Note: the PDK is modified. The flow below ran on IHP SG13G2 with a modified .lib file, in which the cells' delays, pin capacitances and power were randomly rescaled. The results are therefore not those of the original IHP SG13G2. The other PDK files (.lef, .gds, wire RC) are unchanged.

### config.mk
export PLATFORM = ihp-sg13g2
export DESIGN_NAME = dma_rd_burst_gen
export DESIGN_NICKNAME = d
export VERILOG_FILES = /design/src/rtl/dma_pkg.sv /design/src/rtl/dma_burst_calc.sv /design/src/rtl/dma_rd_burst_gen.sv
export SDC_FILE = /design/constraint.sdc
export NUM_CORES = 1
export LEC_CHECK = 0
export BUFFER_PORTS_ARGS = -buffer_cell sg13g2_buf_2
export CORE_MARGIN = 30
export CORE_UTILIZATION = 30
export CTS_BUF_LIST = sg13g2_buf_4
export CTS_CLUSTER_SIZE = 5
export DETAILED_ROUTE_END_ITERATION = 10
export LIB_FILES = /design/modified/sg13g2_stdcell_typ_1p20V_25C.lib
export PLACE_DENSITY = 0.58
export SLEW_MARGIN = 10
export SYNTH_ARGS = -nofsm -noshare
export SYNTH_HDL_FRONTEND = slang
export SYNTH_SLANG_ARGS = --single-unit
### constraint.sdc
create_clock -name usr_clk -period 2.1 [get_ports usr_clk]
set_clock_uncertainty 0.1 [all_clocks]
set_input_delay 0.21 -clock usr_clk [delete_from_list [all_inputs] [get_ports usr_clk]]
set_output_delay 0.21 -clock usr_clk [all_outputs]
set_load 0.05 [all_outputs]
### src/rtl/dma_pkg.sv
// ---------------------------------------------------------------------------
// dma_pkg
//   Shared definitions for the DMA read/write engines: AXI burst/response
//   encodings, the 4 KB boundary constant, the command record and the read
//   engine state type.
// ---------------------------------------------------------------------------
package dma_pkg;

  localparam logic [1:0]  AXI_BURST_INCR = 2'b01;
  localparam logic [1:0]  AXI_RESP_OKAY  = 2'b00;
  localparam int unsigned BOUNDARY_4K    = 4096;

  // One DMA command as presented on the dmar_* port.
  typedef struct packed {
    logic [31:0] sa;   // start byte address
    logic [31:0] len;  // length in bytes
  } dma_cmd_t;

  typedef enum logic [1:0] {
    IDLE,
    ADDR,
    DRAIN
  } st_rd_e;

endpackage : dma_pkg

### src/rtl/dma_burst_calc.sv
// ---------------------------------------------------------------------------
// dma_burst_calc
//   Combinational burst length calculator shared by the DMA engines.
//   blen = min(MAX_BURST, beats left before the next 4 KB boundary, beats_rem)
//
//   addr_lo    in  12  low 12 bits of the (beat aligned) burst address
//   beats_rem  in  32  beats still to be requested for the command
//   blen       out  9  beats in the next burst (0 when beats_rem is 0)
// ---------------------------------------------------------------------------
module dma_burst_calc
  import dma_pkg::*;
#(
  parameter int unsigned AXI_DW    = 128,
  parameter int unsigned MAX_BURST = 16
) (
  input  logic [11:0] addr_lo,
  input  logic [31:0] beats_rem,
  output logic [8:0]  blen
);

  localparam int unsigned BPB = AXI_DW / 8;
  localparam int unsigned L   = $clog2(BPB);

  logic [12:0] room;  // beats until the 4 KB boundary, 13 bits so 4096 fits
  logic [12:0] cap;

  assign room = (13'(BOUNDARY_4K) - {1'b0, addr_lo}) >> L;

  always_comb begin
    cap = 13'(MAX_BURST);
    if (room < cap) begin
      cap = room;
    end
    if (beats_rem < {19'b0, cap}) begin
      blen = beats_rem[8:0];
    end else begin
      blen = cap[8:0];
    end
  end

endmodule : dma_burst_calc

### src/rtl/dma_rd_burst_gen.sv
// ---------------------------------------------------------------------------
// dma_rd_burst_gen
//   DMA read engine. Accepts one {start address, byte length} command per
//   handshake, splits it into AXI4 INCR read bursts (max MAX_BURST beats,
//   never crossing 4 KB), limits outstanding bursts to MAX_OUTSTANDING and
//   forwards R data to the consumer in order with zero latency. dma_rlast
//   marks only the final beat of the whole command.
//
//   usr_clk / usr_reset_n          clock, async active-low reset
//   dmar_valid/ready/sa/len        command handshake
//   m_ar*                          AXI read address channel (master)
//   m_r*                           AXI read data channel (master)
//   dma_rdata/rlast/rvalid/rready  data stream to the consumer
//   rd_err                         sticky error (zero-length command or
//                                  non-OKAY response), cleared on accept
// ---------------------------------------------------------------------------
module dma_rd_burst_gen
  import dma_pkg::*;
#(
  parameter int unsigned AXI_DW          = 128,
  parameter int unsigned AXI_AW          = 32,
  parameter int unsigned MAX_BURST       = 16,
  parameter int unsigned MAX_OUTSTANDING = 4
) (
  input  logic              usr_clk,
  input  logic              usr_reset_n,
  // command
  input  logic              dmar_valid,
  output logic              dmar_ready,
  input  logic [31:0]       dmar_sa,
  input  logic [31:0]       dmar_len,
  // AXI AR
  output logic              m_arvalid,
  input  logic              m_arready,
  output logic [AXI_AW-1:0] m_araddr,
  output logic [7:0]        m_arlen,
  output logic [2:0]        m_arsize,
  output logic [1:0]        m_arburst,
  // AXI R
  input  logic [AXI_DW-1:0] m_rdata,
  input  logic [1:0]        m_rresp,
  input  logic              m_rlast,
  input  logic              m_rvalid,
  output logic              m_rready,
  // consumer
  output logic [AXI_DW-1:0] dma_rdata,
  output logic              dma_rlast,
  output logic              dma_rvalid,
  input  logic              dma_rready,
  output logic              rd_err
);

  localparam int unsigned BPB = AXI_DW / 8;
  localparam int unsigned L   = $clog2(BPB);
  localparam int unsigned OW  = $clog2(MAX_OUTSTANDING + 1);

  st_rd_e            state_q;
  st_rd_e            state_d;
  logic [AXI_AW-1:0] addr_q;
  logic [31:0]       beats_rem_q;
  logic [OW-1:0]     outstanding_q;
  logic [OW-1:0]     burst_rem_q;
  logic              rd_err_q;

  dma_cmd_t          cmd;
  logic [31:0]       cmd_beats;
  logic [AXI_AW-1:0] cmd_addr;
  logic [8:0]        blen;

  logic              cmd_accept;
  logic              ar_hs;
  logic              r_hs;
  logic              burst_end;
  logic              last_hs;
  logic              busy;

  // -------------------------------------------------------------------------
  // Command decode
  // -------------------------------------------------------------------------
  assign cmd = '{sa: dmar_sa, len: dmar_len};

  // ceil(len / BPB) without the overflow of (len + BPB - 1)
  assign cmd_beats = (cmd.len >> L) + 32'(|cmd.len[L-1:0]);
  assign cmd_addr  = AXI_AW'(cmd.sa) & ~AXI_AW'(BPB - 1);

  // -------------------------------------------------------------------------
  // Burst sizing from the registered address / remaining beats
  // -------------------------------------------------------------------------
  dma_burst_calc #(
    .AXI_DW   (AXI_DW),
    .MAX_BURST(MAX_BURST)
  ) u_burst_calc (
    .addr_lo  (addr_q[11:0]),
    .beats_rem(beats_rem_q),
    .blen     (blen)
  );

  // -------------------------------------------------------------------------
  // Handshakes
  // -------------------------------------------------------------------------
  assign busy       = (state_q != IDLE);
  assign cmd_accept = dmar_valid & dmar_ready;
  assign ar_hs      = m_arvalid & m_arready;
  assign r_hs       = m_rvalid & m_rready;
  assign burst_end  = r_hs & m_rlast;
  assign last_hs    = dma_rlast & dma_rready;

  // -------------------------------------------------------------------------
  // FSM
  // -------------------------------------------------------------------------
  always_ff @(posedge usr_clk or negedge usr_reset_n) begin
    if (!usr_reset_n) begin
      state_q <= IDLE;
    end else begin
      state_q <= state_d;
    end
  end

  always_comb begin
    state_d    = state_q;
    dmar_ready = 1'b0;
    m_arvalid  = 1'b0;
    case (state_q)
      IDLE: begin
        dmar_ready = 1'b1;
        if (cmd_accept && (cmd_beats != 32'd0)) begin
          state_d = ADDR;
        end
      end
      ADDR: begin
        m_arvalid = (outstanding_q < OW'(MAX_OUTSTANDING));
        if (ar_hs && (beats_rem_q == 32'(blen))) begin
          state_d = DRAIN;
        end
      end
      DRAIN: begin
        if (last_hs) begin
          state_d = IDLE;
        end
      end
      default: state_d = IDLE;
    endcase
  end

  // -------------------------------------------------------------------------
  // Address / beat bookkeeping
  // -------------------------------------------------------------------------
  always_ff @(posedge usr_clk or negedge usr_reset_n) begin
    if (!usr_reset_n) begin
      addr_q      <= '0;
      beats_rem_q <= '0;
    end else if (cmd_accept) begin
      addr_q      <= cmd_addr;
      beats_rem_q <= cmd_beats;
    end else if (ar_hs) begin
      addr_q      <= addr_q + (AXI_AW'(blen) << L);
      beats_rem_q <= beats_rem_q - 32'(blen);
    end
  end

  // outstanding and burst_rem move together; an AR and a burst end in the
  // same cycle cancel out
  always_ff @(posedge usr_clk or negedge usr_reset_n) begin
    if (!usr_reset_n) begin
      outstanding_q <= '0;
      burst_rem_q   <= '0;
    end else begin
      case ({ar_hs, burst_end})
        2'b10: begin
          outstanding_q <= outstanding_q + OW'(1);
          burst_rem_q   <= burst_rem_q + OW'(1);
        end
        2'b01: begin
          outstanding_q <= outstanding_q - OW'(1);
          burst_rem_q   <= burst_rem_q - OW'(1);
        end
        default: begin
          outstanding_q <= outstanding_q;
          burst_rem_q   <= burst_rem_q;
        end
      endcase
      if (cmd_accept) begin
        burst_rem_q <= '0;
      end
    end
  end

  // -------------------------------------------------------------------------
  // Sticky error
  // -------------------------------------------------------------------------
  always_ff @(posedge usr_clk or negedge usr_reset_n) begin
    if (!usr_reset_n) begin
      rd_err_q <= 1'b0;
    end else if (cmd_accept) begin
      rd_err_q <= (cmd_beats == 32'd0);
    end else if (r_hs && (m_rresp != AXI_RESP_OKAY)) begin
      rd_err_q <= 1'b1;
    end
  end

  assign rd_err = rd_err_q;

  // -------------------------------------------------------------------------
  // AR channel outputs
  // -------------------------------------------------------------------------
  assign m_araddr  = addr_q;
  assign m_arlen   = 8'(blen - 9'd1);
  assign m_arsize  = 3'(L);
  assign m_arburst = AXI_BURST_INCR;

  // -------------------------------------------------------------------------
  // R pass-through
  // -------------------------------------------------------------------------
  assign dma_rdata  = m_rdata;
  assign dma_rvalid = m_rvalid & busy;
  assign m_rready   = dma_rready & busy;
  assign dma_rlast  = m_rvalid & m_rlast & (state_q == DRAIN) &
                      (burst_rem_q == OW'(1));

endmodule : dma_rd_burst_gen
### ihp-sg13g2_excerpts/config.mk
# Excerpt of ihp-sg13g2/config.mk
# The design's config.mk overrides what is set with ?=.
export DONT_USE_CELLS += \
sg13g2_lgcp_1 \
sg13g2_sighold \
sg13g2_slgcp_1 \
sg13g2_dfrbp_2
export IO_PLACER_V ?= Metal2
export IO_PLACER_H ?= Metal3
export CORE_MARGIN ?= 17.5
export PLACE_DENSITY ?= 0.65
export MIN_ROUTING_LAYER    ?= Metal2
export MAX_ROUTING_LAYER    ?= Metal5
### ihp-sg13g2_excerpts/tech.lef
# Excerpt of ihp-sg13g2/lef/sg13g2_tech.lef
LAYER Metal1
  TYPE ROUTING ;
  DIRECTION HORIZONTAL ;
  PITCH 0.42 ;
  WIDTH 0.16 ;
END Metal1
LAYER Metal2
  TYPE ROUTING ;
  DIRECTION VERTICAL ;
  PITCH 0.48 ;
  WIDTH 0.20 ;
END Metal2
LAYER Metal3
  TYPE ROUTING ;
  DIRECTION HORIZONTAL ;
  PITCH 0.42 ;
  WIDTH 0.20 ;
END Metal3
LAYER Metal4
  TYPE ROUTING ;
  DIRECTION VERTICAL ;
  PITCH 0.48 ;
  WIDTH 0.20 ;
END Metal4
LAYER Metal5
  TYPE ROUTING ;
  DIRECTION HORIZONTAL ;
  PITCH 0.42 ;
  WIDTH 0.20 ;
END Metal5
# Excerpt of ihp-sg13g2/lef/sg13g2_stdcell.lef
SITE CoreSite
  CLASS CORE ;
  SIZE 0.48 BY 3.78 ;
END CoreSite
### ihp-sg13g2_excerpts/setRC.tcl
# Excerpt of ihp-sg13g2/setRC.tcl
# Resistance in kohm and capacitance in pF, per um of wire. Final timing uses extracted values instead.
set_layer_rc -layer Metal2 -resistance 2.53519E-03 -capacitance 1.69121E-04
set_layer_rc -layer Metal3 -resistance 1.54329E-03 -capacitance 1.82832E-04
set_layer_rc -layer Metal4 -resistance 6.31424E-04 -capacitance 1.66454E-04
set_layer_rc -layer Metal5 -resistance 6.84051E-04 -capacitance 8.57431E-05
set_wire_rc -signal -resistance 2.07259E-03 -capacitance 1.73072E-04
set_wire_rc -clock -resistance 2.48603E-03 -capacitance 1.44812E-04
### ihp-sg13g2_excerpts/modified/cells.lib
/* modified .lib: these are not the original PDK's values */
/* Excerpt of the modified library that the flow read. It holds, for a selection of cell families,
   the type with the most total area after synthesis of the first run. Some cells of the worst setup
   path after layout of the first run are included. Some of that path's arcs have their delay table,
   with only the index points near the path's slews and loads. Further tables are examples, with
   their first few index points only. Everything else is left out. */
/* /design/modified/sg13g2_stdcell_typ_1p20V_25C.lib (modified) */
library (sg13g2_stdcell_typ_1p20V_25C) {
  delay_model : table_lookup;
  capacitive_load_unit (1,pf);
  leakage_power_unit : "1pW";
  time_unit : "1ns";
  voltage_unit : "1V";
  nom_voltage : 1.2;
  power_lut_template (POWER_7x7ds1) {
    variable_1 : input_transition_time;
    variable_2 : total_output_net_capacitance;
  }
  lu_table_template (TIMING_DELAY_7x7ds1) {
    variable_1 : input_net_transition;
    variable_2 : total_output_net_capacitance;
  }
  power_lut_template (passive_POWER_7x1ds1) {
    variable_1 : input_transition_time;
  }
  cell (sg13g2_a22oi_1) {
    area : 10.8486;
    cell_leakage_power : 116.647;
    pin (Y) {
      direction : "output";
      function : "!((A1*A2)+(B1*B2))";
      timing () {
        related_pin : "A1";
        timing_sense : negative_unate;
        timing_type : combinational;
        cell_rise (TIMING_DELAY_7x7ds1) {
          index_1 ("0.0186, 0.0966, 0.174");
          index_2 ("0.001, 0.0234, 0.039");
          values ( \
            "0.0497493, 0.170706, 0.253682", \
            "0.0754658, 0.201348, 0.284666", \
            "0.0907585, 0.226853, 0.310917" \
          );
        }
      }
    }
    pin (A1) {
      direction : "input";
      capacitance : 0.0030105;
    }
    pin (A2) {
      direction : "input";
      capacitance : 0.00300282;
    }
    pin (B1) {
      direction : "input";
      capacitance : 0.00294673;
    }
    pin (B2) {
      direction : "input";
      capacitance : 0.00292493;
    }
  }
  cell (sg13g2_and2_1) {
    area : 9.072;
    cell_leakage_power : 222.928;
    pin (X) {
      direction : "output";
      function : "(A*B)";
    }
    pin (A) {
      direction : "input";
      capacitance : 0.00272054;
    }
    pin (B) {
      direction : "input";
      capacitance : 0.00271365;
    }
  }
  cell (sg13g2_and4_1) {
    area : 14.5152;
    pin (X) {
      direction : "output";
      function : "(A*B*C*D)";
      timing () {
        related_pin : "C";
        timing_sense : positive_unate;
        timing_type : combinational;
        cell_rise (TIMING_DELAY_7x7ds1) {
          index_1 ("0.174, 0.3294, 0.6408");
          index_2 ("0.001, 0.0234");
          values ( \
            "0.139171, 0.20266", \
            "0.164648, 0.230506", \
            "0.202648, 0.272632" \
          );
        }
      }
    }
    pin (A) {
      direction : "input";
      capacitance : 0.00253565;
    }
    pin (B) {
      direction : "input";
      capacitance : 0.0026705;
    }
    pin (C) {
      direction : "input";
      capacitance : 0.00266557;
    }
    pin (D) {
      direction : "input";
      capacitance : 0.00267409;
    }
  }
  cell (sg13g2_buf_1) {
    area : 7.2576;
    cell_leakage_power : 98.1821;
    pin (X) {
      direction : "output";
      function : "A";
      internal_power () {
        related_pin : "A";
        rise_power (POWER_7x7ds1) {
          index_1 ("0.0186, 0.0966");
          index_2 ("0.001, 0.0234, 0.039");
          values ( \
            "0.00377152, 0.00404212, 0.00403517", \
            "0.00359241, 0.00381421, 0.0038649" \
          );
        }
      }
    }
    pin (A) {
      direction : "input";
      capacitance : 0.00158437;
    }
  }
  cell (sg13g2_buf_2) {
    area : 9.072;
    pin (X) {
      direction : "output";
      function : "A";
      timing () {
        related_pin : "A";
        timing_sense : positive_unate;
        timing_type : combinational;
        cell_rise (TIMING_DELAY_7x7ds1) {
          index_1 ("0.0186, 0.0966");
          index_2 ("0.001, 0.0468, 0.078");
          values ( \
            "0.0622358, 0.140084, 0.188663", \
            "0.103794, 0.182843, 0.231368" \
          );
        }
      }
    }
    pin (A) {
      direction : "input";
      capacitance : 0.00183348;
    }
  }
  cell (sg13g2_dfrbpq_1) {
    area : 48.9888;
    cell_leakage_power : 724.933;
    pin (Q) {
      direction : "output";
      function : "IQ";
      timing () {
        related_pin : "CLK";
        timing_sense : non_unate;
        timing_type : rising_edge;
        cell_rise (TIMING_DELAY_7x7ds1) {
          index_1 ("0.0186, 0.0966");
          index_2 ("0.001, 0.0234");
          values ( \
            "0.123486, 0.175029", \
            "0.153168, 0.205165" \
          );
        }
      }
    }
    pin (CLK) {
      direction : "input";
      capacitance : 0.00193878;
      internal_power () {
        rise_power (passive_POWER_7x1ds1) {
          index_1 ("0.0186, 0.0966");
          values ( \
            "0.00695948, 0.00671611" \
          );
        }
      }
    }
    pin (D) {
      direction : "input";
      capacitance : 0.000993734;
    }
    pin (RESET_B) {
      direction : "input";
      capacitance : 0.00356066;
    }
    ff (IQ,IQN) {
      clear : "RESET_B'";
      clocked_on : "CLK";
      next_state : "D";
    }
  }
  cell (sg13g2_dlygate4sd3_1) {
    area : 16.3296;
    pin (X) {
      direction : "output";
      function : "A";
      timing () {
        related_pin : "A";
        timing_sense : positive_unate;
        timing_type : combinational;
        cell_rise (TIMING_DELAY_7x7ds1) {
          index_1 ("0.0186, 0.0966");
          index_2 ("0.001, 0.0234");
          values ( \
            "0.383007, 0.46948", \
            "0.428093, 0.514608" \
          );
        }
        cell_fall (TIMING_DELAY_7x7ds1) {
          index_1 ("0.0186, 0.0966");
          index_2 ("0.001, 0.0234, 0.039");
          values ( \
            "0.398412, 0.485128, 0.528944", \
            "0.446303, 0.532992, 0.576234" \
          );
        }
      }
    }
    pin (A) {
      direction : "input";
      capacitance : 0.00105123;
    }
  }
  cell (sg13g2_inv_1) {
    area : 5.4432;
    cell_leakage_power : 103.325;
    pin (Y) {
      direction : "output";
      function : "!(A)";
      timing () {
        related_pin : "A";
        timing_sense : negative_unate;
        timing_type : combinational;
        cell_rise (TIMING_DELAY_7x7ds1) {
          index_1 ("0.0186, 0.0966");
          index_2 ("0.001, 0.0234");
          values ( \
            "0.0246776, 0.101876", \
            "0.0478001, 0.152855" \
          );
        }
      }
    }
    pin (A) {
      direction : "input";
      capacitance : 0.00266673;
    }
  }
  cell (sg13g2_mux2_1) {
    area : 18.144;
    cell_leakage_power : 310.387;
    pin (X) {
      direction : "output";
      function : "(!S*A0)+(S*A1)";
      timing () {
        related_pin : "A0";
        timing_sense : positive_unate;
        timing_type : combinational;
        cell_rise (TIMING_DELAY_7x7ds1) {
          index_1 ("0.0186, 0.0966, 0.174");
          index_2 ("0.001, 0.0234, 0.039");
          values ( \
            "0.0598771, 0.1134, 0.147043", \
            "0.0867929, 0.140568, 0.174284", \
            "0.105109, 0.159561, 0.193385" \
          );
        }
      }
    }
    pin (A0) {
      direction : "input";
      capacitance : 0.0025303;
    }
    pin (A1) {
      direction : "input";
      capacitance : 0.002625;
    }
    pin (S) {
      direction : "input";
      capacitance : 0.00459578;
    }
  }
  cell (sg13g2_nand2_1) {
    area : 7.2576;
    cell_leakage_power : 108.869;
    pin (Y) {
      direction : "output";
      function : "!(A*B)";
    }
    pin (A) {
      direction : "input";
      capacitance : 0.00213559;
    }
    pin (B) {
      direction : "input";
      capacitance : 0.00220381;
    }
  }
  cell (sg13g2_nand4_1) {
    area : 10.8864;
    pin (Y) {
      direction : "output";
      function : "!(A*B*C*D)";
      timing () {
        related_pin : "D";
        timing_sense : negative_unate;
        timing_type : combinational;
        cell_fall (TIMING_DELAY_7x7ds1) {
          index_1 ("0.0186, 0.0966");
          index_2 ("0.001, 0.0234, 0.039");
          values ( \
            "0.0613877, 0.193059, 0.283745", \
            "0.0805076, 0.214589, 0.305542" \
          );
        }
      }
    }
    pin (A) {
      direction : "input";
      capacitance : 0.00212456;
    }
    pin (B) {
      direction : "input";
      capacitance : 0.00222765;
    }
    pin (C) {
      direction : "input";
      capacitance : 0.00224151;
    }
    pin (D) {
      direction : "input";
      capacitance : 0.00221951;
    }
  }
  cell (sg13g2_nor2_1) {
    area : 7.2576;
    cell_leakage_power : 98.679;
    pin (Y) {
      direction : "output";
      function : "!(A+B)";
    }
    pin (A) {
      direction : "input";
      capacitance : 0.00322312;
    }
    pin (B) {
      direction : "input";
      capacitance : 0.0030942;
    }
  }
  cell (sg13g2_nor4_1) {
    area : 10.8864;
    pin (Y) {
      direction : "output";
      function : "!(A+B+C+D)";
      timing () {
        related_pin : "C";
        timing_sense : negative_unate;
        timing_type : combinational;
        cell_rise (TIMING_DELAY_7x7ds1) {
          index_1 ("0.174, 0.3294");
          index_2 ("0.001, 0.0234");
          values ( \
            "0.112223, 0.336043", \
            "0.132243, 0.376037" \
          );
        }
      }
    }
    pin (A) {
      direction : "input";
      capacitance : 0.00316595;
    }
    pin (B) {
      direction : "input";
      capacitance : 0.00318318;
    }
    pin (C) {
      direction : "input";
      capacitance : 0.00315067;
    }
    pin (D) {
      direction : "input";
      capacitance : 0.00300255;
    }
  }
  cell (sg13g2_o21ai_1) {
    area : 9.072;
    cell_leakage_power : 103.845;
    pin (Y) {
      direction : "output";
      function : "!((A1+A2)*B1)";
      timing () {
        related_pin : "A2";
        timing_sense : negative_unate;
        timing_type : combinational;
        cell_rise (TIMING_DELAY_7x7ds1) {
          index_1 ("0.0186, 0.0966");
          index_2 ("0.001, 0.0234, 0.039");
          values ( \
            "0.0462022, 0.170928, 0.255751", \
            "0.0694389, 0.199074, 0.284176" \
          );
        }
      }
      internal_power () {
        related_pin : "B1";
        rise_power (POWER_7x7ds1) {
          index_1 ("0.0186, 0.0966");
          index_2 ("0.001, 0.0234");
          values ( \
            "0.00101842, 0.00132726", \
            "0.000926194, 0.00118532" \
          );
        }
      }
    }
    pin (A1) {
      direction : "input";
      capacitance : 0.00249495;
    }
    pin (A2) {
      direction : "input";
      capacitance : 0.00247204;
    }
    pin (B1) {
      direction : "input";
      capacitance : 0.00237513;
    }
  }
  cell (sg13g2_or2_1) {
    area : 9.072;
    cell_leakage_power : 117.193;
    pin (X) {
      direction : "output";
      function : "(A+B)";
      timing () {
        related_pin : "A";
        timing_sense : positive_unate;
        timing_type : combinational;
        cell_rise (TIMING_DELAY_7x7ds1) {
          index_1 ("0.0186, 0.0966");
          index_2 ("0.001, 0.0234");
          values ( \
            "0.0749677, 0.162714", \
            "0.124395, 0.212837" \
          );
        }
      }
    }
    pin (A) {
      direction : "input";
      capacitance : 0.00209844;
    }
    pin (B) {
      direction : "input";
      capacitance : 0.00195255;
    }
  }
  cell (sg13g2_tiehi) {
    area : 7.2576;
    cell_leakage_power : 51.0982;
    pin (L_HI) {
      direction : "output";
      function : "1";
    }
  }
  cell (sg13g2_xnor2_1) {
    area : 14.5152;
    cell_leakage_power : 208.401;
    pin (Y) {
      direction : "output";
      function : "!(A^B)";
      timing () {
        related_pin : "A";
        timing_sense : non_unate;
        timing_type : combinational;
        cell_rise (TIMING_DELAY_7x7ds1) {
          index_1 ("0.0186, 0.0966");
          index_2 ("0.001, 0.0234, 0.039");
          values ( \
            "0.0375333, 0.128626, 0.190679", \
            "0.0565371, 0.150822, 0.213127" \
          );
        }
      }
    }
    pin (A) {
      direction : "input";
      capacitance : 0.00477852;
    }
    pin (B) {
      direction : "input";
      capacitance : 0.00432506;
    }
  }
}
(results with the modified .lib)
The excerpt's cells in the synthesized netlist of the first run
{"lib_cell": "dfrbpq_1", "n": 69, "total_area_um2": 3380.2}
{"lib_cell": "buf_1", "n": 181, "total_area_um2": 1313.6}
{"lib_cell": "o21ai_1", "n": 72, "total_area_um2": 653.2}
{"lib_cell": "xnor2_1", "n": 40, "total_area_um2": 580.6}
{"lib_cell": "nand2_1", "n": 67, "total_area_um2": 486.3}
{"lib_cell": "a22oi_1", "n": 27, "total_area_um2": 292.9}
{"lib_cell": "nor2_1", "n": 39, "total_area_um2": 283.0}
{"lib_cell": "and2_1", "n": 24, "total_area_um2": 217.7}
{"lib_cell": "nand4_1", "n": 20, "total_area_um2": 217.7}
{"lib_cell": "nor4_1", "n": 16, "total_area_um2": 174.2}
{"lib_cell": "and4_1", "n": 10, "total_area_um2": 145.2}
{"lib_cell": "inv_1", "n": 26, "total_area_um2": 141.5}
{"lib_cell": "buf_2", "n": 11, "total_area_um2": 99.8}
{"lib_cell": "mux2_1", "n": 4, "total_area_um2": 72.6}
{"lib_cell": "or2_1", "n": 7, "total_area_um2": 63.5}
{"lib_cell": "tiehi", "n": 1, "total_area_um2": 7.3}
{"lib_cell": "types not in the excerpt (17)", "n": 215, "total_area_um2": 2502.1}
{"lib_cell": "total", "n": 829, "total_area_um2": 10631.4}

Slew, load and delay along the final worst setup path of the first run
Extracted parasitics: loads include the wires, and delays are computed at the effective capacitance, not at the whole load.
{"block": "layout_path_start", "path_type": "input to register", "input_arrival_ns": 0.2100}
{"lib_cell": "dlygate4sd3_1", "arc": "A -> X", "edge_in_out": "rise -> rise", "input_wire_delay_ns": 0.0000, "input_slew_ns": 0.0001, "fanout": 1, "load_cap_pF": 0.0089, "arc_delay_ns": 0.4027, "t_out_ns": 0.6127}
{"lib_cell": "buf_2", "arc": "A -> X", "edge_in_out": "rise -> rise", "input_wire_delay_ns": 0.0002, "input_slew_ns": 0.0616, "fanout": 4, "load_cap_pF": 0.0168, "arc_delay_ns": 0.1122, "t_out_ns": 0.7250}
{"lib_cell": "and2_1", "arc": "A -> X", "edge_in_out": "rise -> rise", "input_wire_delay_ns": 0.0002, "input_slew_ns": 0.0506, "fanout": 2, "load_cap_pF": 0.0068, "arc_delay_ns": 0.0730, "t_out_ns": 0.7982}
{"lib_cell": "nand4_1", "arc": "D -> Y", "edge_in_out": "rise -> fall", "input_wire_delay_ns": 0.0000, "input_slew_ns": 0.0303, "fanout": 2, "load_cap_pF": 0.0197, "arc_delay_ns": 0.1744, "t_out_ns": 0.9726}
{"lib_cell": "nor4_1", "arc": "C -> Y", "edge_in_out": "fall -> rise", "input_wire_delay_ns": 0.0005, "input_slew_ns": 0.1924, "fanout": 2, "load_cap_pF": 0.0102, "arc_delay_ns": 0.2071, "t_out_ns": 1.1802}
{"lib_cell": "and4_1", "arc": "C -> X", "edge_in_out": "rise -> rise", "input_wire_delay_ns": 0.0001, "input_slew_ns": 0.1886, "fanout": 3, "load_cap_pF": 0.0177, "arc_delay_ns": 0.1889, "t_out_ns": 1.3692}
{"lib_cell": "and3_1", "arc": "C -> X", "edge_in_out": "rise -> rise", "input_wire_delay_ns": 0.0003, "input_slew_ns": 0.0720, "fanout": 5, "load_cap_pF": 0.0179, "arc_delay_ns": 0.1350, "t_out_ns": 1.5045}
{"lib_cell": "nand4_1", "arc": "D -> Y", "edge_in_out": "rise -> fall", "input_wire_delay_ns": 0.0001, "input_slew_ns": 0.0662, "fanout": 2, "load_cap_pF": 0.0072, "arc_delay_ns": 0.1101, "t_out_ns": 1.6147}
{"lib_cell": "dlygate4sd3_1", "arc": "A -> X", "edge_in_out": "fall -> fall", "input_wire_delay_ns": 0.0001, "input_slew_ns": 0.0860, "fanout": 1, "load_cap_pF": 0.0038, "arc_delay_ns": 0.4505, "t_out_ns": 2.0653}
{"lib_cell": "o21ai_1", "arc": "A2 -> Y", "edge_in_out": "fall -> rise", "input_wire_delay_ns": 0.0000, "input_slew_ns": 0.0434, "fanout": 1, "load_cap_pF": 0.0016, "arc_delay_ns": 0.0567, "t_out_ns": 2.1220}
{"block": "layout_path_end", "arrival_ns": 2.1220, "required_ns": 2.2090, "slack_ns": 0.0870}

(results with the modified .lib)
==> results of run 1 <==
==> area by class of cell <==
| class | count | area share |
|---|---|---|
| tie cells | 9 | 0.00544 |
| multi-input cells | 526 | 0.451 |
| clock buffers | 28 | 0.0339 |
| flip-flops and latches | 69 | 0.282 |
| repair buffers | 250 | 0.215 |
| inverters | 26 | 0.0118 |
==> layout by cell type, fill, tap and decap left out <==
master / n
buf_2: 117
buf_1: 77
o21ai_1: 72
nand2_1: 67
dfrbpq_1: 67
dlygate4sd3_1: 48
nand3_1: 41
xnor2_1: 40
nor2_1: 38
buf_4: 29
a21oi_1: 27
a22oi_1: 27
inv_1: 26
nor3_1: 24
and2_1: 23
nand4_1: 20
xor2_1: 20
nor4_1: 16
nand3b_1: 14
nand2b_1: 14
and3_1: 14
a21o_1: 13
a221oi_1: 12
and4_1: 10
nor2b_1: 10
or2_1: 7
tielo: 7
buf_8: 7
nor4_2: 4
mux2_1: 4
or3_1: 3
nand2b_2: 2
tiehi: 2
dfrbpq_2: 2
nor3_2: 1
nor2_2: 1
and2_2: 1
or4_1: 1
==> metal layers <==
metal	wire, um	global-route usage	share of wire	vias to the layer above
Metal5	1	0	0.000036	-
Metal1	-	-	-	2885
Metal2	13700	0.128	0.50	2559
Metal4	1210	0.00800	0.044	2
Metal3	12800	0.0976	0.46	164
==> repair_timing <==
action                                  CTS  global route
setup buffers                             1            17
pin swaps                                 1            13
cloned                                    0             0
hold buffers                             43             5
hold endpoints to repair                 42             7
gates resized for setup                   0            27
endpoints found under the setup margin    5            40
==> kinds of logic (layout without fill, tap and decap cells) <==
logic type / Yosys count / in the layout / share of synthesized area
XOR/XNOR: 60 / 60 / 0.0819
flip-flops: 69 / 69 / 0.318
AO/OA/AOI/OAI: 151 / 151 / 0.144
multiplexers: 4 / 4 / 0.00683
other: 2 / 9 / 0.00137
AND/OR/NAND/NOR: 311 / 311 / 0.275
buffers and inverters: 232 / 304 / 0.173
==> registers in the layout, indices dropped and copies added, names as in the netlist <==
name / cells
beats_rem_q: 32
m_araddr: 28
burst_rem_q: 3
state_q: 2
rd_err: 1
outstanding_q: 3
==> tightest hold or removal path: stages <==
cell and delay (ps):
buf_2 80, xnor2_1 50, nand2_1 30, nand3b_1 50
==> power by group through the flow <==
| stage | logic [uW] | clock network [uW] | registers, uW |
|---|---|---|---|
| global placement | 2020 | 0 | 1970 |
| finish | 2100 | 606 | 1970 |
| detailed placement | 2040 | 0 | 1980 |
| global route | 2350 | 686 | 2040 |
| floorplan | 1480 | 0 | 2190 |
| CTS | 2080 | 632 | 1970 |
==> per-stage QoR <==
| stage | std cells | power [uW] | hold slack [ps] | util |
|---|---|---|---|---|
| final | 908 | 4670 | 33.1 | 0.345 |
| after global routing | 908 | 5070 | 2.20 | 0.345 |
| after CTS | 886 | 4690 | 0.0823 | 0.335 |
| after detailed placement | 814 | 4020 | 99.3 | 0.303 |
| after global placement | 814 | 4000 | 99.3 | 0.303 |
| after floorplan | 836 | 3660 | 89.9 | - |
==> worst min-delay path by stage <==
stage / startpoint / endpoint / depth (start not counted)
detailed placement: outstanding_q[2]$_DFFE_PN0P_ / outstanding_q[2]$_DFFE_PN0P_ / 1
CTS: dmar_len[24] / beats_rem_q[20]$_DFFE_PN0P_ / 3
finish: dmar_len[15] / beats_rem_q[11]$_DFFE_PN0P_ / 4
global placement: outstanding_q[2]$_DFFE_PN0P_ / outstanding_q[2]$_DFFE_PN0P_ / 1
floorplan: outstanding_q[2]$_DFFE_PN0P_ / outstanding_q[2]$_DFFE_PN0P_ / 1
global route: dmar_len[15] / beats_rem_q[11]$_DFFE_PN0P_ / 4
==> cell usage after synthesis (all sizes together) <==
master | n | area, um^2
a21o | 13 | 165
a21oi | 27 | 245
a221oi | 12 | 174
a22oi | 27 | 293
and2 | 24 | 218
and3 | 14 | 178
and4 | 10 | 145
buf | 206 | 1700
dfrbpq | 69 | 3380
inv | 26 | 142
mux2 | 4 | 72.6
nand2 | 67 | 486
nand2b | 16 | 151
nand3 | 41 | 372
nand3b | 14 | 178
nand4 | 20 | 218
nor2 | 39 | 283
nor2b | 10 | 90.7
nor3 | 25 | 227
nor4 | 20 | 261
o21ai | 72 | 653
or2 | 7 | 63.5
or3 | 3 | 38.1
or4 | 1 | 14.5
tiehi | 1 | 7.26
tielo | 1 | 7.26
xnor2 | 40 | 581
xor2 | 20 | 290
==> results.cfg, run 1 <==
[detailed_routing]
ant_nets = 0
drt_iter0_drc = 307
dr_total_vias = 5610
routed_wl_mm = 27.7
post_drt_via_cell_ratio = 6.18
wl_per_cell_um = 30.5
dr.pass1.iters = 4
post-route-drc-count = 0

[pwr]
p_sw_uw = 2100
p_seq_frac = 0.422
sw_frac_of_total = 0.448
leakage_uw = 1.34
ir_drop_v = 0.00511
intPower_uw = 2580
clockPowerShare = 0.130
powerDensity_mw_per_mm2 = 390
p_comb_frac = 0.448

[grt]
grt_pass1_vias = 5763
grtUsageTotal = 0.0575
overflow = 0
grt_pass1_wl_mm = 40.2
antenna_found_initial = 0
grt_start_max_net_pins = 17

[die]
core_mm2 = 0.0348
die_width_um = 248
ios = 380
initial_core_util = 0.306
taps = 0
std_cell_rows = 49
die-area_mm2 = 0.0616
die_h_um = 248

[synth]
ys_ff_latch = 69
synth_warnings = 1
ys_types = 33
synth_area_mm2 = 0.0106
synthCells = 829
ys_seq_area_frac = 0.318
syn_avg_cell_area_um2 = 12.8

[layout]
regArea_mm2 = 0.00338
multi_input_area_mm2 = 0.00542
area_growth_pct = 12.8
drive_above_1_share = 0.181
postLayoutCellArea_mm2 = 0.0120
final_nets = 1100
insertedDiodeCount = 0
fillCellCount = 2325

[clocking]
numCtsBuffers = 17
cts.sinks = 69
cts_tree = done
ctsLongestPathBuffers = 2
clkLatencyLatePin_ps = 300
h-tree-depth = 4
cts-root-buf = buf_4
clk_pin_slew_worst_paths_ps = 50

[worst_setup_path]
crit_required_ps = 2210
r2r-start = beats_rem_q[23]$_DFFE_PN0P_
arrival_ps = 2120
worst-path-buf-inv = 3
setup.worst_path.start = dmar_len[9]
critPathMaxFanout = 5
cpPeakStageDelay_ps = 450
setup.worst_path.start_class = input pin
cp-end-kind = register
r2r-end = m_araddr[19]$_DFFE_PN0P_
worstPathCellList = dlygate4sd3_1 > buf_2 > and2_1 > nand4_1 > nor4_1 > and4_1 > and3_1 > nand4_1 > dlygate4sd3_1 > o21ai_1
crit_cells = 10
endpoint = beats_rem_q[28]$_DFFE_PN0P_
slowest_stage = dlygate4sd3_1
critical_path.top_delay_family = buffers and inverters
regToRegSetupSlack_ps = 150
rr_worst_depth = 14
crit_type = input pin to register

[timing]
layout_setup_ws_ps = 87.0
hold_viol = 0
setup_viol = 0
period_share = 0.959
worstMarginPinSlew_ps = 333
fmax_mhz = 497
drv_fanout = 1
slew_violations = 0
grt_setup_unrepaired = yes
min_period_ps = 2010
tns_ps = 0
slew_headroom = 0.867

[run_status]
status = finished, violations left
failed_checks = fanout limit

[placement]
postPlaceCellArea_mm2 = 0.0105
place_hpwl_mm = 22.0
dp_slack_ps = 84.3
finalWeightedCongestion = 0.550
numPortBuffers = 110

[hold_path]
hold_class = input pin to register

[run]
cap_violations = 0
No activity file was read; power rests on OpenSTA's default activity.
==> inputs of run 2 (changes only) <==
==> constraint.sdc (replaced) <==
create_clock -name usr_clk -period 2.1 [get_ports usr_clk]
set_clock_uncertainty 0.1 [all_clocks]
set_input_delay 0.315 -clock usr_clk [delete_from_list [all_inputs] [get_ports usr_clk]]
set_output_delay 0.315 -clock usr_clk [all_outputs]
set_load 0.05 [all_outputs]
(results with the modified .lib)
==> run 2 against run 1 <==
Against the previous run: the flow still finishes with violations (fanout limit); highest routed layer unchanged; count of clock-buffer cells in the layout unchanged; sequential power about the same; largest power group unchanged; largest cell class unchanged; sequential cell count unchanged.
==> results.cfg, run 2 (synthesis results as in run 1) <==
[run_status]
status = finished, violations left
failed_checks = fanout limit

[layout]
insertedDiodeCount = 0
final_core_util = 0.328
stdcell_count = 873
layout_common_cells = 117 x buf_2, 85 x buf_1, 72 x o21ai_1
drive_above_1_share = 0.197
largest_reg_flops = 32
area_growth_pct = 7.10
final_nets = 1065
fillCellCount = 2377
layout_commonest_cell = buf_2
top_register = beats_rem_q

[clocking]
clk_pin_slew_worst_paths_ps = 50
numCtsBuffers = 17
clkLatencyLatePin_ps = 310
h-tree-depth = 4
cts_tree = done
ctsLongestPathBuffers = 2
cts.sinks = 69
cts-root-buf = buf_4

[detailed_routing]
dr_wl_metal3_mm = 12.7
dr.pass1.iters = 4
ant_nets = 0
drt_iter0_drc = 228
post_drt_via_cell_ratio = 6.28
wl_per_cell_um = 31.0
dr_total_vias = 5486
wl_metal4_mm = 1.11
post-route-drc-count = 0
routed_wl_mm = 27.1
wl_metal2_mm = 13.2

[worst_setup_path]
crit_type = register to primary output
cp-end-kind = primary output
crit_required_ps = 1680
setup.worst_path.start_class = register
arrival_ps = 1610
critPathMaxFanout = 4

[placement]
numPortBuffers = 110
dp_slack_ps = 129
dp.cells = 817
place_hpwl_mm = 22.3
finalWeightedCongestion = 0.542

[die]
taps = 0
die_h_um = 248
ios = 380
die-area_mm2 = 0.0616
std_cell_rows = 49
initial_core_util = 0.306
core_mm2 = 0.0348
die_width_um = 248

[timing]
setup_viol = 0
min_period_ps = 2020
slew_violations = 0
grt_setup_unrepaired = yes
slew_headroom = 0.873
worstMarginPinSlew_ps = 320
drv_fanout = 1
fmax_mhz = 495
layout_setup_ws_ps = 78.8
hold_viol = 0
whs_ps = 67.8
period_share = 0.962

[pwr]
total_power_uw = 4660
ir_drop_v = 0.00415
leakage_uw = 1.36
powerDensity_mw_per_mm2 = 409

[grt]
grt_pass1_wl_mm = 39.2
grt_start_max_net_pins = 17
antenna_found_initial = 0
grtUsageTotal = 0.0565
overflow = 0
grt_pass1_vias = 5604

[run]
cap_violations = 0

[hold_path]
hold_class = input pin to register
==> run 2: changes by cell type in the layout (fill, tap and decap cells not counted), moves of 2 or more <==
cell | previous run | this run
buf_1 | 77 | 85
dlygate4sd3_1 | 48 | 1
buf_4 | 29 | 31
buf_8 | 7 | 9
==> run 2: path summary, 6_finish.rpt <==
check	start	endpoint	slack, ps	cells after the start
setup / recovery	beats_rem_q[23]$_DFFE_PN0P_	m_arlen[3]	80	9
hold / removal	dmar_sa[27]	m_araddr[27]$_DFFE_PN0P_	70	3
setup reg to reg	beats_rem_q[16]$_DFFE_PN0P_	m_araddr[31]$_DFFE_PN0P_	150	14
hold reg to reg	outstanding_q[2]$_DFFE_PN0P_	outstanding_q[2]$_DFFE_PN0P_	110	1
max in group asynchronous	usr_reset_n	m_araddr[24]$_DFFE_PN0P_	1200	4
min in group asynchronous	usr_reset_n	m_araddr[28]$_DFFE_PN0P_	300	2
==> run 2: critical path: stages (launching register included) <==
cell,delay [ps]
dfrbpq_2,160
nor4_2,150
nand4_1,180
nor4_2,190
o21ai_1,70
a22oi_1,120
buf_2,140
nand2b_2,80
xnor2_1,80
buf_8,120
==> run 2: where the power goes <==
part | internal [uW] | switching (uW)
Sequential | 1620 | 350
Clock | 317 | 284
Combinational | 629 | 1450
Total | 2570 | 2090
==> run 2: area by class of cell <==
type,count,area [um^2],area share
clock buffer,28,406,0.0357
inverter,26,142,0.0124
multi-input combinational,526,5440,0.478
sequential,69,3390,0.297
tie,9,65.3,0.00574
timing repair buffer,215,1950,0.171
==> run 2: timing repair <==
action	in CTS	in global routing
hold endpoints to repair	0	1
gates resized for setup	11	26
setup buffers	12	15
hold buffers	0	1
endpoints found under the setup margin	7	35
pin swaps	4	8
==> run 2: through the flow <==
stage | TNS, ps | cell area, um^2
2_1_floorplan | 0 | 10700
3_3_place_gp | 0 | 10600
3_5_place_dp | 0 | 10600
4_1_cts | -2.98 | 11100
5_1_grt | -433 | 11400
6_report | 0 | 11400
==> run 2: metal layers <==
metal / part of all wire / vias up / GRT usage
Metal5: 0.00030 / - / 0
Metal4: 0.041 / 6 / 0.00814
Metal3: 0.47 / 148 / 0.0967
Metal2: 0.49 / 2514 / 0.125
Metal1: - / 2818 / -
